$ cat config.mk
export PLATFORM = ihp-sg13g2
export DESIGN_NAME = piso_serializer_flat
export DESIGN_NICKNAME = d
export VERILOG_FILES = /design/src/rtl/piso_pkg.sv /design/src/rtl/piso_serializer_if.sv /design/src/rtl/piso_hold_buf.sv /design/src/rtl/piso_serializer.sv /design/src/flat_wrapper.sv
export SDC_FILE = /design/constraint.sdc
export NUM_CORES = 1
export LEC_CHECK = 0
export BUFFER_PORTS_ARGS = -buffer_cell sg13g2_buf_2
export CAP_MARGIN = 20
export CORE_MARGIN = 24
export CORE_UTILIZATION = 43
export CTS_BUF_LIST = sg13g2_buf_8 sg13g2_buf_16
export DETAILED_ROUTE_END_ITERATION = 10
export GPL_TIMING_DRIVEN = 0
export SYNTH_ARGS = -nofsm -noshare
export SYNTH_HDL_FRONTEND = slang
export SYNTH_SLANG_ARGS = --single-unit
$ cat constraint.sdc
create_clock -name clk -period 1.4 [get_ports clk]
set_input_delay 0.14 -clock clk [delete_from_list [all_inputs] [get_ports clk]]
set_output_delay 0.14 -clock clk [all_outputs]
set_load 0.01 [all_outputs]
$ cat src/rtl/piso_pkg.sv
// Shared types and helpers for the PISO serializer.
package piso_pkg;

    typedef enum logic [1:0] {
        IDLE,
        SHIFT,
        PARITY
    } piso_state_t;

    // Width of the bit counter; it must be able to represent 0..N.
    function automatic int piso_cnt_w(input int n);
        return $clog2(n + 1);
    endfunction

endpackage

$ cat src/rtl/piso_serializer_if.sv
// Word handshake and serial output bundle of the PISO serializer.
interface piso_serializer_if #(
    parameter int N = 8
);

    logic [N-1:0] in_data;
    logic         in_valid;
    logic         in_ready;
    logic         serial_out;
    logic         bit_valid;
    logic         last_bit;
    logic         busy;

    // master: upstream word source that also observes the serial side.
    modport master (
        output in_data, in_valid,
        input  in_ready, serial_out, bit_valid, last_bit, busy
    );

    // slave: the serializer itself.
    modport slave (
        input  in_data, in_valid,
        output in_ready, serial_out, bit_valid, last_bit, busy
    );

endinterface

$ cat src/rtl/piso_hold_buf.sv
// One-entry holding register that parks the next word while the current one shifts.
module piso_hold_buf #(
    parameter int N = 8
) (
    input  logic         clk,
    input  logic         rst,
    input  logic         wr_en,
    input  logic         rd_en,
    input  logic [N-1:0] wr_data,
    output logic [N-1:0] data,
    output logic         hvalid
);

    // NOTE: the data register is deliberately not reset; hvalid alone says whether it is meaningful.
    always_ff @(posedge clk) begin
        if (wr_en) begin
            data <= wr_data;
        end
    end

    // Writes only happen while empty and reads only while full, so they never collide.
    always_ff @(posedge clk) begin
        if (rst) begin
            hvalid <= 1'b0;
        end else if (wr_en) begin
            hvalid <= 1'b1;
        end else if (rd_en) begin
            hvalid <= 1'b0;
        end
    end

endmodule

$ cat src/rtl/piso_serializer.sv
// Parallel-in/serial-out transmitter, LSB first, gapless back-to-back frames.
// Define PISO_PARITY_EN to append an even-parity bit to every frame.
module piso_serializer
    import piso_pkg::*;
#(
    parameter int N = 8
) (
    input  logic               clk,
    input  logic               rst,
    piso_serializer_if.slave   bus
);

    localparam int             CW       = piso_cnt_w(N);
    localparam logic [CW-1:0]  CNT_LAST = CW'(N - 1);

    piso_state_t   state_q, state_d;
    logic [N-1:0]  sreg_q, sreg_d;
    logic [CW-1:0] cnt_q, cnt_d;
`ifdef PISO_PARITY_EN
    logic          par_q, par_d;
`endif

    logic [N-1:0]  hb_data;
    logic          hvalid;
    logic          hb_wr;
    logic          hb_rd;
    logic          accept;
    logic          eof;
    logic          load;
    logic [N-1:0]  load_word;

    assign accept = bus.in_valid && bus.in_ready;

    piso_hold_buf #(.N(N)) u_hold_buf (
        .clk     (clk),
        .rst     (rst),
        .wr_en   (hb_wr),
        .rd_en   (hb_rd),
        .wr_data (bus.in_data),
        .data    (hb_data),
        .hvalid  (hvalid)
    );

    // NOTE: every signal gets a default before the case so no path leaves one unassigned (no latches).
    always_comb begin
        state_d   = state_q;
        sreg_d    = sreg_q;
        cnt_d     = cnt_q;
        hb_wr     = 1'b0;
        hb_rd     = 1'b0;
        eof       = 1'b0;
        load      = 1'b0;
        load_word = bus.in_data;

        case (state_q)
            IDLE: begin
                load = accept;
            end
            SHIFT: begin
                sreg_d = {1'b0, sreg_q[N-1:1]};
                cnt_d  = cnt_q + CW'(1);
                if (cnt_q == CNT_LAST) begin
`ifdef PISO_PARITY_EN
                    state_d = PARITY;
                    hb_wr   = accept;
`else
                    eof     = 1'b1;
`endif
                end else begin
                    hb_wr = accept;
                end
            end
`ifdef PISO_PARITY_EN
            PARITY: begin
                eof = 1'b1;
            end
`endif
            default: begin
                state_d = IDLE;
            end
        endcase

        // End of frame: the held word wins, then a word arriving now, else go idle.
        if (eof) begin
            if (hvalid) begin
                load      = 1'b1;
                load_word = hb_data;
                hb_rd     = 1'b1;
            end else if (accept) begin
                load = 1'b1;
            end else begin
                state_d = IDLE;
            end
        end

        if (load) begin
            sreg_d  = load_word;
            cnt_d   = '0;
            state_d = SHIFT;
        end
    end

`ifdef PISO_PARITY_EN
    assign par_d = load ? ^load_word : par_q;
`endif

    // NOTE: sequential state uses non-blocking assignments so every register samples pre-edge values.
    always_ff @(posedge clk) begin
        if (rst) begin
            state_q <= IDLE;
            sreg_q  <= '0;
            cnt_q   <= '0;
`ifdef PISO_PARITY_EN
            par_q   <= 1'b0;
`endif
        end else begin
            state_q <= state_d;
            sreg_q  <= sreg_d;
            cnt_q   <= cnt_d;
`ifdef PISO_PARITY_EN
            par_q   <= par_d;
`endif
        end
    end

    assign bus.in_ready  = !hvalid && !rst;
    assign bus.bit_valid = (state_q != IDLE);
    assign bus.busy      = (state_q != IDLE) || hvalid;

`ifdef PISO_PARITY_EN
    assign bus.serial_out = ((state_q == SHIFT) && sreg_q[0]) || ((state_q == PARITY) && par_q);
    assign bus.last_bit   = (state_q == PARITY);
`else
    assign bus.serial_out = (state_q == SHIFT) && sreg_q[0];
    assign bus.last_bit   = (state_q == SHIFT) && (cnt_q == CNT_LAST);
`endif

endmodule

$ cat src/flat_wrapper.sv
// flat-port wrapper written by rule: the top's interface ports become plain ports
module piso_serializer_flat import piso_pkg::*;
#(
    parameter int N = 8
)
  (clk, rst, bus_in_data, bus_in_valid, bus_in_ready, bus_serial_out, bus_bit_valid, bus_last_bit, bus_busy);
  piso_serializer_if #(.N(N)) bus_i ();
  input  logic clk;
  input  logic rst;
  input wire logic [$bits(bus_i.in_data)-1:0] bus_in_data;
  input wire logic [$bits(bus_i.in_valid)-1:0] bus_in_valid;
  output wire logic [$bits(bus_i.in_ready)-1:0] bus_in_ready;
  output wire logic [$bits(bus_i.serial_out)-1:0] bus_serial_out;
  output wire logic [$bits(bus_i.bit_valid)-1:0] bus_bit_valid;
  output wire logic [$bits(bus_i.last_bit)-1:0] bus_last_bit;
  output wire logic [$bits(bus_i.busy)-1:0] bus_busy;
  assign bus_i.in_data = bus_in_data;
  assign bus_i.in_valid = bus_in_valid;
  assign bus_in_ready = bus_i.in_ready;
  assign bus_serial_out = bus_i.serial_out;
  assign bus_bit_valid = bus_i.bit_valid;
  assign bus_last_bit = bus_i.last_bit;
  assign bus_busy = bus_i.busy;
  piso_serializer #(.N(N)) u_core (.clk(clk), .rst(rst), .bus(bus_i));
endmodule
=== After elaboration in Yosys (flattened, before gate mapping) ===
Index checks and enable logic that the tools add are counted.

* Flip-flop bits (word level): 23
* Input port bits: 11
* Output and inout port bits: 5
* Word-level logic and storage cells: 43

* Add/sub/neg operators: 1
* Equality and inequality tests: 2
* Muxes and demuxes: 21
* Reductions and logical operators: 13

{| class="wikitable"
|+ Operators by type and width
! cell !! count
|-
| $mux W8 || 4
|-
| $mux W1 || 13
|-
| $mux W2 || 4
|-
| $reduce_bool A2 Y1 || 3
|-
| $add A4 B1 Y4 const B || 1
|-
| $eq A4 B3 Y1 const B || 1
|-
| $logic_and A1 B1 Y1 || 4
|-
| $reduce_or A2 Y1 || 2
|-
| $eq A2 B1 Y1 const B || 1
|-
| $logic_not A1 Y1 || 2
|-
| $logic_not A2 Y1 || 1
|-
| $logic_or A1 B1 Y1 || 1
|}

=== Longest topological paths before layout ===
Gate-level depths: netlist of run 1.

* Depth after elaboration: 8
* Depth in mapped cells: 5
* Mapped depth without buffers: 4

=== Cells and area by module ===
Synthesis of run 1 repeated with hierarchy kept, for this count alone.

* Cells, all modules: 146
* Area, all modules: 2432.8 sq um

{| class="wikitable"
|+ By module, submodules not included
! module !! times used !! cells each !! area each (sq um) !! sequential area each (sq um)
|-
| piso_serializer || 1 || 124 || 1770.5 || 636.9
|-
| piso_hold_buf || 1 || 22 || 662.3 || 440.9
|}

=== Worst setup path before layout of run 1 ===
Ideal clock, no wire load.

* Path type: reg-to-reg
* From: register u_core.cnt_q[1]
* To: register u_core.sreg_q[6]
* Setup time: 0.138 ns
* Data arrival time: 0.848 ns
* Data required time: 1.262 ns
* Setup slack: 0.414 ns
* Cell stages (with the launch flop): 6
* Clock period less this slack: 0.986 ns
* Cells stage by stage: dfrbpq_1 nor2b_2 a21o_2 buf_8 mux2_1 a221oi_1

* Longest elaborated chain between the ends: 5
* Elaborated cells on any way between the ends: 7
* Classes of those cells: eq/ne: 1; mux: 5; reduce/logical: 1

{| class="wikitable"
|+ Ends and longest elaborated chain
! element !! RTL line !! text
|-
| start, declared || piso_serializer.sv:18 || <nowiki>logic [CW-1:0] cnt_q, cnt_d;</nowiki>
|-
| start signal, assigned || piso_serializer.sv:119 || <nowiki>cnt_q <= cnt_d;</nowiki>
|-
| $eq A4 B3 Y1 * || piso_serializer.sv:62 || <nowiki>if (cnt_q == CNT_LAST) begin</nowiki>
|-
| $mux W1 * || piso_serializer.sv:62 ||
|-
| $mux W1 * || piso_serializer.sv:55 || <nowiki>case (state_q)</nowiki>
|-
| $mux W8 or $mux W1 (tied branches) || piso_serializer.sv:84 || <nowiki>if (eof) begin</nowiki>
|-
| $mux W8 or $reduce_bool A2 Y1 (tied branches) || -- ||
|-
| end signal, assigned || piso_serializer.sv:118 || <nowiki>sreg_q <= sreg_d;</nowiki>
|-
| end, declared || piso_serializer.sv:17 || <nowiki>logic [N-1:0] sreg_q, sreg_d;</nowiki>
|}

Mark *: on every way between the ends. The rest lies on a longest branch, timed or not.
A chain may end at the register's enable or synchronous reset.

=== Worst setup path in the final report of run 1 ===
* From: register u_core.u_hold_buf.hvalid
* To: register u_core.sreg_q[6]

* Longest elaborated chain between the ends: 8
* Elaborated cells on any way between the ends: 11
* Classes of those cells: mux: 7; reduce/logical: 4

{| class="wikitable"
|+ Ends and longest elaborated chain
! element !! RTL line !! text
|-
| start, declared || piso_hold_buf.sv:11 || <nowiki>output logic hvalid</nowiki>
|-
| start signal, assigned || piso_hold_buf.sv:24 || <nowiki>hvalid <= 1'b0;</nowiki>
|-
| start signal, assigned || piso_hold_buf.sv:26 || <nowiki>hvalid <= 1'b1;</nowiki>
|-
| start signal, assigned || piso_hold_buf.sv:28 || <nowiki>hvalid <= 1'b0;</nowiki>
|-
| $logic_not A1 Y1 || piso_serializer.sv:126 || <nowiki>assign bus.in_ready = !hvalid && !rst;</nowiki>
|-
| $logic_and A1 B1 Y1 || piso_serializer.sv:126 ||
|-
| $logic_and A1 B1 Y1 || piso_serializer.sv:32 || <nowiki>assign accept = bus.in_valid && bus.in_ready;</nowiki>
|-
| $mux W1 || piso_serializer.sv:55 ||
|-
| $mux W1 || piso_serializer.sv:89 || <nowiki>end else if (accept) begin</nowiki>
|-
| $mux W1 || piso_serializer.sv:85 || <nowiki>if (hvalid) begin</nowiki>
|-
| $mux W1 || piso_serializer.sv:84 ||
|-
| $mux W8 or $reduce_bool A2 Y1 (tied branches) || -- ||
|}

Parallel ways exist; a longest one is shown, timed or not.

==> key figures, run 1 <==
STA
  • # setup viols final: 0
  • FMAX: 782 MHz
  • Clk_skew: 1.63 ps
  • Minimum clock period after layout: 1280 ps
  • Final period utilization: 91.3%
  • Max-fanout violation count: 0
  • Max-slew violations: 0
  • Final hold vios: 0
  • Rel. slew slack: 89.8%
  • Worst Tran Pin Value: 256 ps
  • Fin Setup TNS: 0 ps
  • Final worst slack: 122 ps
  • RSZ-0062 raised after global routing: false
  • Worst Hold Slack: 198 ps

Floorplan
  • Die Area: 14700 um^2
  • Die Wd: 121 um
  • Row cnt: 18
  • Core Area: 4960 um^2
  • Initial Util: 46.7%
  • Tapcell Cnt: 0
  • I/O Pins: 16
  • Die Y: 121 um

Synthesis
  • Number of distinct library cells after synthesis: 29
  • #FFs+latches synth: 22
  • Post-synthesis sequential area ratio: 46.5%
  • Mapped Cells: 126
  • Syn Area/Cell: 18.4 um^2
  • Mapped Area: 2320 um^2
  • Yosys Warn Count: 1

Job
  • Max Cap Viol: 0

Power and ir drop
  • Net Switching: 0.000271 W
  • Total power: 0.00160 W
  • Sequential power share: 62.4%
  • VDD IR max: 3.99 mV
  • Pwr Density: 576 nW/um^2
  • P_int: 0.00133 W
  • Net Sw Frac: 16.9%
  • Clock power frac: 26.5%
  • Combinational power share: 11.1%
  • Lkg Pwr: 152 nW

GRT
  • Vias in the first global route: 1163
  • Initial antenna violation count: 0
  • First-pass GRT wire length: 7.10 mm
  • Gr ovfl total: 0
  • Largest net degree at the start of global routing: 9
  • All-Layer GR Usage: 4.43%

Worst setup path
  • Worst reg2reg path startpoint: u_core.u_hold_buf.hvalid$_SDFFE_PP0P_
  • RR Endpoint: u_core.sreg_q[6]$_SDFFE_PP0P_
  • CP Capture Type: flip-flop
  • Setup CP Type: flip-flop to flip-flop
  • Worst Setup EP: u_core.sreg_q[6]$_SDFFE_PP0P_
  • CP Launch Point: u_core.u_hold_buf.hvalid$_SDFFE_PP0P_
  • CP Max Fanout: 8
  • Worst R2R Setup Slack: 120 ps
  • Critical Path AT: 1280 ps
  • Req. time, crit path: 1400 ps
  • Worst Setup Start Kind: flip-flop
  • Worst R2R Path Depth: 7

Clocking
  • Count of hold-fix buffers inserted at cts: 0
  • Post-CTS Setup Bufs: 0
  • Clk Latency, worst-skew pair: 140 ps
  • CTS tree: done
  • Root Buffer: buf_8
  • Maximum root-to-sink buffer count: 2
  • Clock sink count: 22
  • Num CTS Buffers: 5
  • Max H-tree Level: 2
  • Reg clk slew, reported paths: 30 ps

Drt
  • WL Metal4: 137 um
  • DR pass1 iterations: 4
  • Via count: 1049
  • Routed len/inst: 23.9 um
  • DRT Metal2 WL: 2.14 mm
  • Number of DRC markers in iteration 0: 81
  • # DRC: 0
  • Final ANT Viol Nets: 0
  • Routed WL: 4.21 mm
  • Vias per inst: 5.96
  • WL Metal3: 1.94 mm

Placed design
  • Worst slack, placed: 75.9 ps
  • Estimated wirelength of the detail-placed design: 3.32 mm
  • GP Congestion: 0.459
  • Number of port buffers: 14

Finish
  • Nets@finish: 187
  • Area Overhead vs Synth: 20.2%
  • Fillers: 276
  • Share of cells above drive strength 1: 19.9%
  • Antenna diodes: 0
  • Multi-input gate area: 1020 um^2
  • Sequential Area: 1080 um^2

Min path
  • Min-delay worst type: primary input to flip-flop

Status
  • Status: completed
-- cell usage after synthesis --
| cell | count | area share [%] |
|---|---|---|
| a221oi_1 | 14 | 8.8 |
| xor2_1 | 2 | 1.3 |
| a21oi_2 | 2 | 1.3 |
| o21ai_1 | 2 | 0.78 |
| buf_4 | 2 | 1.3 |
| buf_2 | 1 | 0.39 |
| buf_1 | 1 | 0.31 |
| dfrbpq_1 | 22 | 47 |
| dlygate4sd2_1 | 1 | 0.63 |
| nor2b_2 | 1 | 0.55 |
| a21oi_1 | 10 | 3.9 |
| nand3_1 | 11 | 4.3 |
| xnor2_1 | 2 | 1.3 |
| or2_2 | 1 | 0.47 |
| a22oi_1 | 1 | 0.47 |
| and4_1 | 1 | 0.63 |
| a21o_1 | 1 | 0.55 |
| mux2_1 | 15 | 12 |
| nand2_2 | 1 | 0.47 |
| inv_1 | 9 | 2.1 |
| and2_1 | 9 | 3.5 |
| a21o_2 | 1 | 0.63 |
| tiehi | 1 | 0.31 |
| nor2_1 | 6 | 1.9 |
| buf_8 | 4 | 4.1 |
| nand2_1 | 2 | 0.63 |
| and3_1 | 1 | 0.55 |
| nor2_2 | 1 | 0.47 |
| inv_2 | 1 | 0.31 |
-- metrics by stage --
step / instances / instance area, um^2 / util (%)
floorplan: 147 / 2470 / -
global placement: 161 / 2600 / 52.3
detailed placement: 169 / 2650 / 53.5
CTS: 176 / 2780 / 56.1
global route: 176 / 2790 / 56.1
finish: 176 / 2790 / 56.1
-- what timing repair did --
item                                    CTS  global route
endpoints found under the setup margin    0             4
endpoints found under the hold margin     0             0
resized for setup                         0             1
-- power by group through the flow --
stage	Combinational, W	Clock (W)	Sequential [W]
after detailed placement	0.000176	0	0.00101
after CTS	0.000178	0.000437	0.00100
final	0.000178	0.000425	0.00100
after global routing	0.000201	0.000463	0.00101
after floorplan	0.000130	0	0.000997
after global placement	0.000166	0	0.00101
-- worst max-delay path: stages (launching register included) --
cell and delay [ps]:
dfrbpq_1 220, nor2_2 80, buf_2 140, a21oi_2 170, buf_4 150, buf_1 170, a221oi_1 90, a221oi_1 130
-- cell type report --
cell class / count / share of cell area, %
clock buffers: 5 / 4.23
plain buffers: 9 / 5.54
tie cells: 22 / 5.73
clock inverters: 2 / 0.391
repair buffers: 22 / 6.71
multi-input cells: 84 / 36.7
flip-flops and latches: 22 / 38.7
inverters: 10 / 2.02
-- cell usage in the layout, fill, tap and decap left out, types with 6 or more instances in the layout --
| cell type | n |
|---|---|
| dfrbpq_1 | 22 |
| nor2_1 | 6 |
| buf_8 | 9 |
| nand3_1 | 11 |
| inv_1 | 11 |
| and2_1 | 9 |
| tiehi | 22 |
| mux2_1 | 15 |
| buf_1 | 8 |
| a221oi_1 | 14 |
| a21oi_1 | 10 |
| buf_2 | 16 |
-- sequential cells by signal, indices dropped and copies added, names as in the netlist --
signal and flops:
u_core.cnt_q 4, u_core.sreg_q 8, u_core.state_q 1, u_core.u_hold_buf.data 8
u_core.u_hold_buf.hvalid 1
-- how the worst min path moves through the flow --
stage                                              from                             endpoint  slack [ps]  cells past startpoint
after global placement    u_core.sreg_q[7]$_SDFFE_PP0P_        u_core.sreg_q[7]$_SDFFE_PP0P_         300                      2
after CTS                                bus_in_data[2]  u_core.u_hold_buf.data[2]$_DFFE_PP_         190                      2
final                                    bus_in_data[2]  u_core.u_hold_buf.data[2]$_DFFE_PP_         200                      2
after global routing                     bus_in_data[3]  u_core.u_hold_buf.data[3]$_DFFE_PP_         190                      2
after floorplan                          bus_in_data[0]  u_core.u_hold_buf.data[0]$_DFFE_PP_         270                      1
after detailed placement  u_core.sreg_q[7]$_SDFFE_PP0P_        u_core.sreg_q[7]$_SDFFE_PP0P_         300                      2
-- routing by layer --
layer   part of all wire [%]  GRT usage, %
Metal5                     0             0
Metal4                   3.3             0
Metal3                    46          7.47
Metal2                    51          10.6
-- logic make-up (layout without fill, tap and decap cells) --
family / count (synthesis) / after routing / share of synthesized area (%)
AO/OA/AOI/OAI: 31 / 31 / 16.4
multiplexers: 15 / 15 / 11.7
flip-flops: 22 / 22 / 46.5
XOR/XNOR: 4 / 4 / 2.51
AND/OR/NAND/NOR: 34 / 34 / 13.5
buffers and inverters: 19 / 48 / 9.08
other: 1 / 22 / 0.313
No activity file was read; power rests on OpenSTA's default activity.
==> run 2, diff against run 1 <==
--- a/config.mk
+++ b/config.mk
@@ -5,7 +5,7 @@
 export SDC_FILE = /design/constraint.sdc
 export NUM_CORES = 1
 export LEC_CHECK = 0
-export BUFFER_PORTS_ARGS = -buffer_cell sg13g2_buf_2
+export BUFFER_PORTS_ARGS = -buffer_cell sg13g2_buf_4
 export CAP_MARGIN = 20
 export CORE_MARGIN = 24
 export CORE_UTILIZATION = 43
==> constraint.sdc (replaced) <==
create_clock -name clk -period 1.4 [get_ports clk]
set_input_delay 0.07 -clock clk [delete_from_list [all_inputs] [get_ports clk]]
set_output_delay 0.07 -clock clk [all_outputs]
set_load 0.01 [all_outputs]
==> run 2 against run 1 <==
Net effect: clock power grew 2%; largest cell class unchanged; core utilization grew 1.5 points; critical path depth is the same.
==> key figures, run 2 (synthesis results as in run 1) <==
Status
  • Status: completed

GRT
  • Vias in the first global route: 1109
  • Gr ovfl total: 0
  • Largest net degree at the start of global routing: 9
  • Initial antenna violation count: 0
  • First-pass GRT wire length: 7.12 mm
  • All-Layer GR Usage: 4.58%

Drt
  • Routed len/inst: 25.1 um
  • Via count: 1072
  • Final ANT Viol Nets: 0
  • Number of DRC markers in iteration 0: 96
  • Routed WL: 4.41 mm
  • DR pass1 iterations: 4
  • Vias per inst: 6.09
  • # DRC: 0

Worst setup path
  • CP Max Fanout: 8
  • Most frequent CP cell: a221oi_1
  • CP peak stage delay: 220 ps
  • Req. time, crit path: 1400 ps
  • Setup CP Type: flip-flop to flip-flop
  • Worst-path cell chain: nor2_2, buf_2, a21oi_2, buf_4, buf_1, a221oi_1, a221oi_1
  • Worst Path Buf+Inv: 3
  • Worst Setup Start Kind: flip-flop
  • Critical Path AT: 1310 ps
  • CP delay by family, top: buffers and inverters
  • CP max-delay cell: dfrbpq_1
  • CP Capture Type: flip-flop

Floorplan
  • I/O Pins: 16
  • Row cnt: 18
  • Tapcell Cnt: 0
  • Initial Util: 46.7%
  • Die Y: 121 um
  • Core Area: 4960 um^2
  • Die Area: 14700 um^2
  • Die Wd: 121 um

STA
  • Max-fanout violation count: 0
  • Max-slew violations: 0
  • Worst Tran Pin Value: 260 ps
  • # setup viols final: 0
  • RSZ-0062 raised after global routing: false
  • Fin Setup TNS: 0 ps
  • Final period utilization: 94.0%
  • FMAX: 760 MHz
  • Minimum clock period after layout: 1320 ps
  • Rel. slew slack: 89.6%
  • Final worst slack: 84.2 ps
  • Clk_skew: 2.36 ps
  • Final hold vios: 0

Placed design
  • Number of instances in the placed design: 169
  • Number of port buffers: 14
  • Worst slack, placed: 79.7 ps
  • Estimated wirelength of the detail-placed design: 3.38 mm
  • GP Congestion: 0.460

Finish
  • Most frequent cells in the layout: dfrbpq_1 (22), tiehi (22), buf_4 (16)
  • Antenna diodes: 0
  • Fin util: 57.6%
  • Area Overhead vs Synth: 23.5%
  • Share of cells above drive strength 1: 19.9%
  • Biggest regs: u_core.sreg_q: 8 flops, u_core.u_hold_buf.data: 8 flops, u_core.cnt_q: 4 flops
  • Nets@finish: 187
  • Final std cells w/o fill: 176

Min path
  • Min-delay worst type: primary input to flip-flop

Job
  • Max Cap Viol: 0

Clocking
  • CTS tree: done
  • Post-CTS Setup Bufs: 0
  • Root Buffer: buf_8
  • Count of hold-fix buffers inserted at cts: 0
  • Maximum root-to-sink buffer count: 2
  • Reg clk slew, reported paths: 30 ps
  • Num CTS Buffers: 5
  • Clock sink count: 22
  • Max H-tree Level: 2
  • Clk Latency, worst-skew pair: 140 ps

Power and ir drop
  • VDD IR max: 5.05 mV
  • Total power: 0.00162 W
  • Pwr Density: 568 nW/um^2
  • Lkg Pwr: 146 nW
## run 2: changes by cell type in the layout (fill, tap and decap cells not counted)
cell / before / now
buf_2: 16 / 2
buf_4: 2 / 16
## run 2: metal layers
| layer | track usage, % | wire length, um | up-vias |
|---|---|---|---|
| Metal5 | 0 | 0 | - |
| Metal4 | 0 | 99 | 0 |
| Metal3 | 7.52 | 1970 | 26 |
| Metal2 | 11.2 | 2340 | 496 |
| Metal1 | - | - | 550 |
## run 2: power by group
part / internal [W] / switching [W] / total, W
Clock: 0.000268 / 0.000166 / 0.000433
Sequential: 0.000971 / 0.0000300 / 0.00100
Combinational: 0.000103 / 0.0000871 / 0.000190
Total: 0.00134 / 0.000283 / 0.00162
## run 2: worst paths after layout
check / from / end / slack, ps / cells past startpoint
max reg2reg: u_core.u_hold_buf.hvalid$_SDFFE_PP0P_ / u_core.sreg_q[5]$_SDFFE_PP0P_ / 80 / 7
max: u_core.u_hold_buf.hvalid$_SDFFE_PP0P_ / u_core.sreg_q[5]$_SDFFE_PP0P_ / 80 / 7
min: bus_in_data[5] / u_core.u_hold_buf.data[5]$_DFFE_PP_ / 120 / 2
min reg2reg: u_core.sreg_q[7]$_SDFFE_PP0P_ / u_core.sreg_q[7]$_SDFFE_PP0P_ / 290 / 2
## run 2: final cells by class
class	count	area (um^2)
plain buffers	9	154
clock buffers	5	118
clock inverters	2	10.9
fillers	283	2100
inverters	10	56.2
multi-input cells	84	1020
flip-flops and latches	22	1080
tie cells	22	160
repair buffers	22	263
## run 2: metrics by stage
stage	cell area, um^2	hold WS [ps]
2_1_floorplan	2470	201
3_3_place_gp	2670	271
3_5_place_dp	2730	273
4_1_cts	2860	119
5_1_grt	2860	117
6_report	2860	122
## run 2: timing repair
item                       CTS  global route
gates resized for setup      0             1
hold endpoints to repair     0             0
setup endpoints to repair    0             6
==> run 3, diff against run 2 <==
--- a/config.mk
+++ b/config.mk
@@ -5,6 +5,7 @@
 export SDC_FILE = /design/constraint.sdc
 export NUM_CORES = 1
 export LEC_CHECK = 0
+export ABC_AREA = 1
 export BUFFER_PORTS_ARGS = -buffer_cell sg13g2_buf_4
 export CAP_MARGIN = 20
 export CORE_MARGIN = 24
==> run 3 against run 2 <==
Net effect: first-iteration DRC count shrank 63%; cell count up 19%; sequential power barely moved; synthesized area decreased by 0.31%; combinational power rose by 3%; via count fell by 3.5%; largest power group unchanged.
==> key figures, run 3 <==
STA
  • Worst Tran Pin Value: 218 ps
  • RSZ-0062 raised after global routing: false
  • Max-fanout violation count: 0
  • Final hold vios: 0
  • Clk_skew: 1.23 ps
  • Final period utilization: 91.4%
  • FMAX: 782 MHz
  • Worst Hold Slack: 63.3 ps
  • # setup viols final: 0
  • Minimum clock period after layout: 1280 ps
  • Max-slew violations: 0
  • Final worst slack: 121 ps
  • Rel. slew slack: 91.3%

Worst setup path
  • CP peak stage delay: 200 ps
  • CP Max Fanout: 8
  • Most frequent CP cell: nor2_2
  • Critical Path AT: 1300 ps
  • Setup CP Type: flip-flop to flip-flop
  • Worst-path cell chain: nand2_2, nor2_2, buf_8, nand2_2, nor2_2, nor2_2, nand2_2, buf_8, buf_4, nor2_2, nor2_2, nor2b_2
  • CP Launch Point: u_core.cnt_q[0]$_SDFFE_PP0P_
  • CP max-delay cell: dfrbpq_2
  • Req. time, crit path: 1420 ps
  • Worst Setup Start Kind: flip-flop
  • Worst reg2reg path startpoint: u_core.cnt_q[0]$_SDFFE_PP0P_
  • CP Capture Type: flip-flop

Floorplan
  • Core Area: 4960 um^2
  • Die Y: 121 um
  • Row cnt: 18
  • Die Wd: 121 um
  • Die Area: 14700 um^2
  • Tapcell Cnt: 0
  • Initial Util: 46.5%
  • I/O Pins: 16

Synthesis
  • Most instantiated cells after synthesis: nand2_1 (50), dfrbpq_1 (22), inv_1 (13)
  • Synth area leaders: dfrbpq_1 (47%), nand2_1 (16%), nor2_2 (4.2%)
  • Post-synthesis sequential area ratio: 46.7%
  • Number of distinct library cells after synthesis: 22
  • Mapped Cells: 159
  • Most frequent cell after synthesis: nand2_1
  • Synth Flop Type: dfrbpq_1
  • Synth top area share: 46.7%
  • Yosys top cell by area: dfrbpq_1
  • Mapped Area: 2310 um^2
  • Syn Area/Cell: 14.5 um^2
  • Yosys Warn Count: 1
  • #FFs+latches synth: 22

Drt
  • DR pass1 iterations: 4
  • Final ANT Viol Nets: 0
  • Routed len/inst: 18.8 um
  • DRT Metal2 WL: 2.33 mm
  • Vias per inst: 4.92
  • Routed WL: 3.96 mm
  • WL Metal3: 1.60 mm
  • # DRC: 0
  • Via count: 1034
  • WL Metal4: 27 um
  • Number of DRC markers in iteration 0: 36

Clocking
  • Reg clk slew, reported paths: 30 ps
  • Max H-tree Level: 2
  • Root Buffer: buf_8
  • Clock sink count: 22
  • Num CTS Buffers: 5
  • Count of hold-fix buffers inserted at cts: 0
  • Maximum root-to-sink buffer count: 2
  • CTS tree: done
  • Clk Latency, worst-skew pair: 140 ps

Finish
  • Most frequent cells in the layout: nand2_1 (47), tiehi (22), dfrbpq_1 (21)
  • Nets@finish: 221
  • Antenna diodes: 0
  • Area Overhead vs Synth: 26.2%
  • Share of cells above drive strength 1: 25.7%
  • Final std cells w/o fill: 210
  • Most common cell after layout, fill and taps aside: nand2_1
  • Biggest regs: u_core.sreg_q: 8 flops, u_core.u_hold_buf.data: 8 flops, u_core.cnt_q: 4 flops

Min path
  • Hold wc startpoint: rst
  • Min-delay worst type: primary input to flip-flop

GRT
  • Largest net degree at the start of global routing: 9
  • Vias in the first global route: 1143
  • Initial antenna violation count: 0
  • First-pass GRT wire length: 6.85 mm
  • Gr ovfl total: 0
  • All-Layer GR Usage: 4.21%

Placed design
  • Number of instances in the placed design: 201
  • GP Congestion: 0.450
  • Number of port buffers: 14
  • Worst slack, placed: -141 ps
  • Estimated wirelength of the detail-placed design: 3.12 mm

Power and ir drop
  • Lkg Pwr: 143 nW
  • Total power: 0.00163 W
  • Pwr Density: 558 nW/um^2
  • VDD IR max: 4.34 mV

Status
  • Status: completed

Job
  • Max Cap Viol: 0
run 3: final cells by class:
cell class / instances / area, um^2
plain buffers: 6 / 81.6
clock buffers: 5 / 118
clock inverters: 2 / 10.9
fillers: 288 / 2050
inverters: 14 / 78.0
multi-input cells: 116 / 1080
flip-flops and latches: 22 / 1080
tie cells: 22 / 160
repair buffers: 23 / 312
run 3: per-stage QoR:
stage	setup TNS, ps	instance area, um^2	util [%]
2_1_floorplan	0	2460	-
6_report	0	2920	58.7
5_1_grt	0	2920	58.7
4_1_cts	0	2850	57.5
3_5_place_dp	-508	2720	54.7
3_3_place_gp	0	2670	53.7
run 3: worst paths after layout:
kind                                    endpoint  slack, ps  cells after the start
max reg2reg        u_core.sreg_q[4]$_SDFFE_PP0P_        120                     12
max                u_core.sreg_q[4]$_SDFFE_PP0P_        120                     12
min reg2reg  u_core.u_hold_buf.data[3]$_DFFE_PP_        290                      2
min                 u_core.state_q[0]$_SDFF_PP0_         60                      2
run 3: timing repair:
action                     in CTS  in global routing
resized for setup               3                  8
pin swaps                       0                  2
setup buffers                   0                  2
setup endpoints to repair      12                 15
run 3: cells by family (layout without fill, tap and decap cells):
kind of cell    Yosys count  after routing  share of synthesized area, %
compound gates           13             13                          5.34
mux                       5              5                          3.93
flops                    22             22                          46.7
simple gates             98             98                          36.8
buf+inv                  20             50                          6.91
other cells               1             22                         0.314
run 3: worst max-delay path, delay by kind of cell, from the launching register on:
kind	cells	cell delay [ps]
buffers and inverters	3	300
DFF	1	200
and+or+nand+nor	9	660
run 3: power by group:
group | total, W | internal, W | switching, W
combinational | 0.000195 | 0.000104 | 0.0000905
sequential | 0.000997 | 0.000967 | 0.0000293
clock | 0.000436 | 0.000268 | 0.000168
run 3: per-layer routing:
layer | vias to the layer above | part of all wire (%) | track usage, %
Metal1 | 602 | - | -
Metal2 | 425 | 59 | 10.7
Metal3 | 7 | 40 | 6.62
Metal4 | 0 | 0.68 | 0
Metal5 | - | 0 | 0
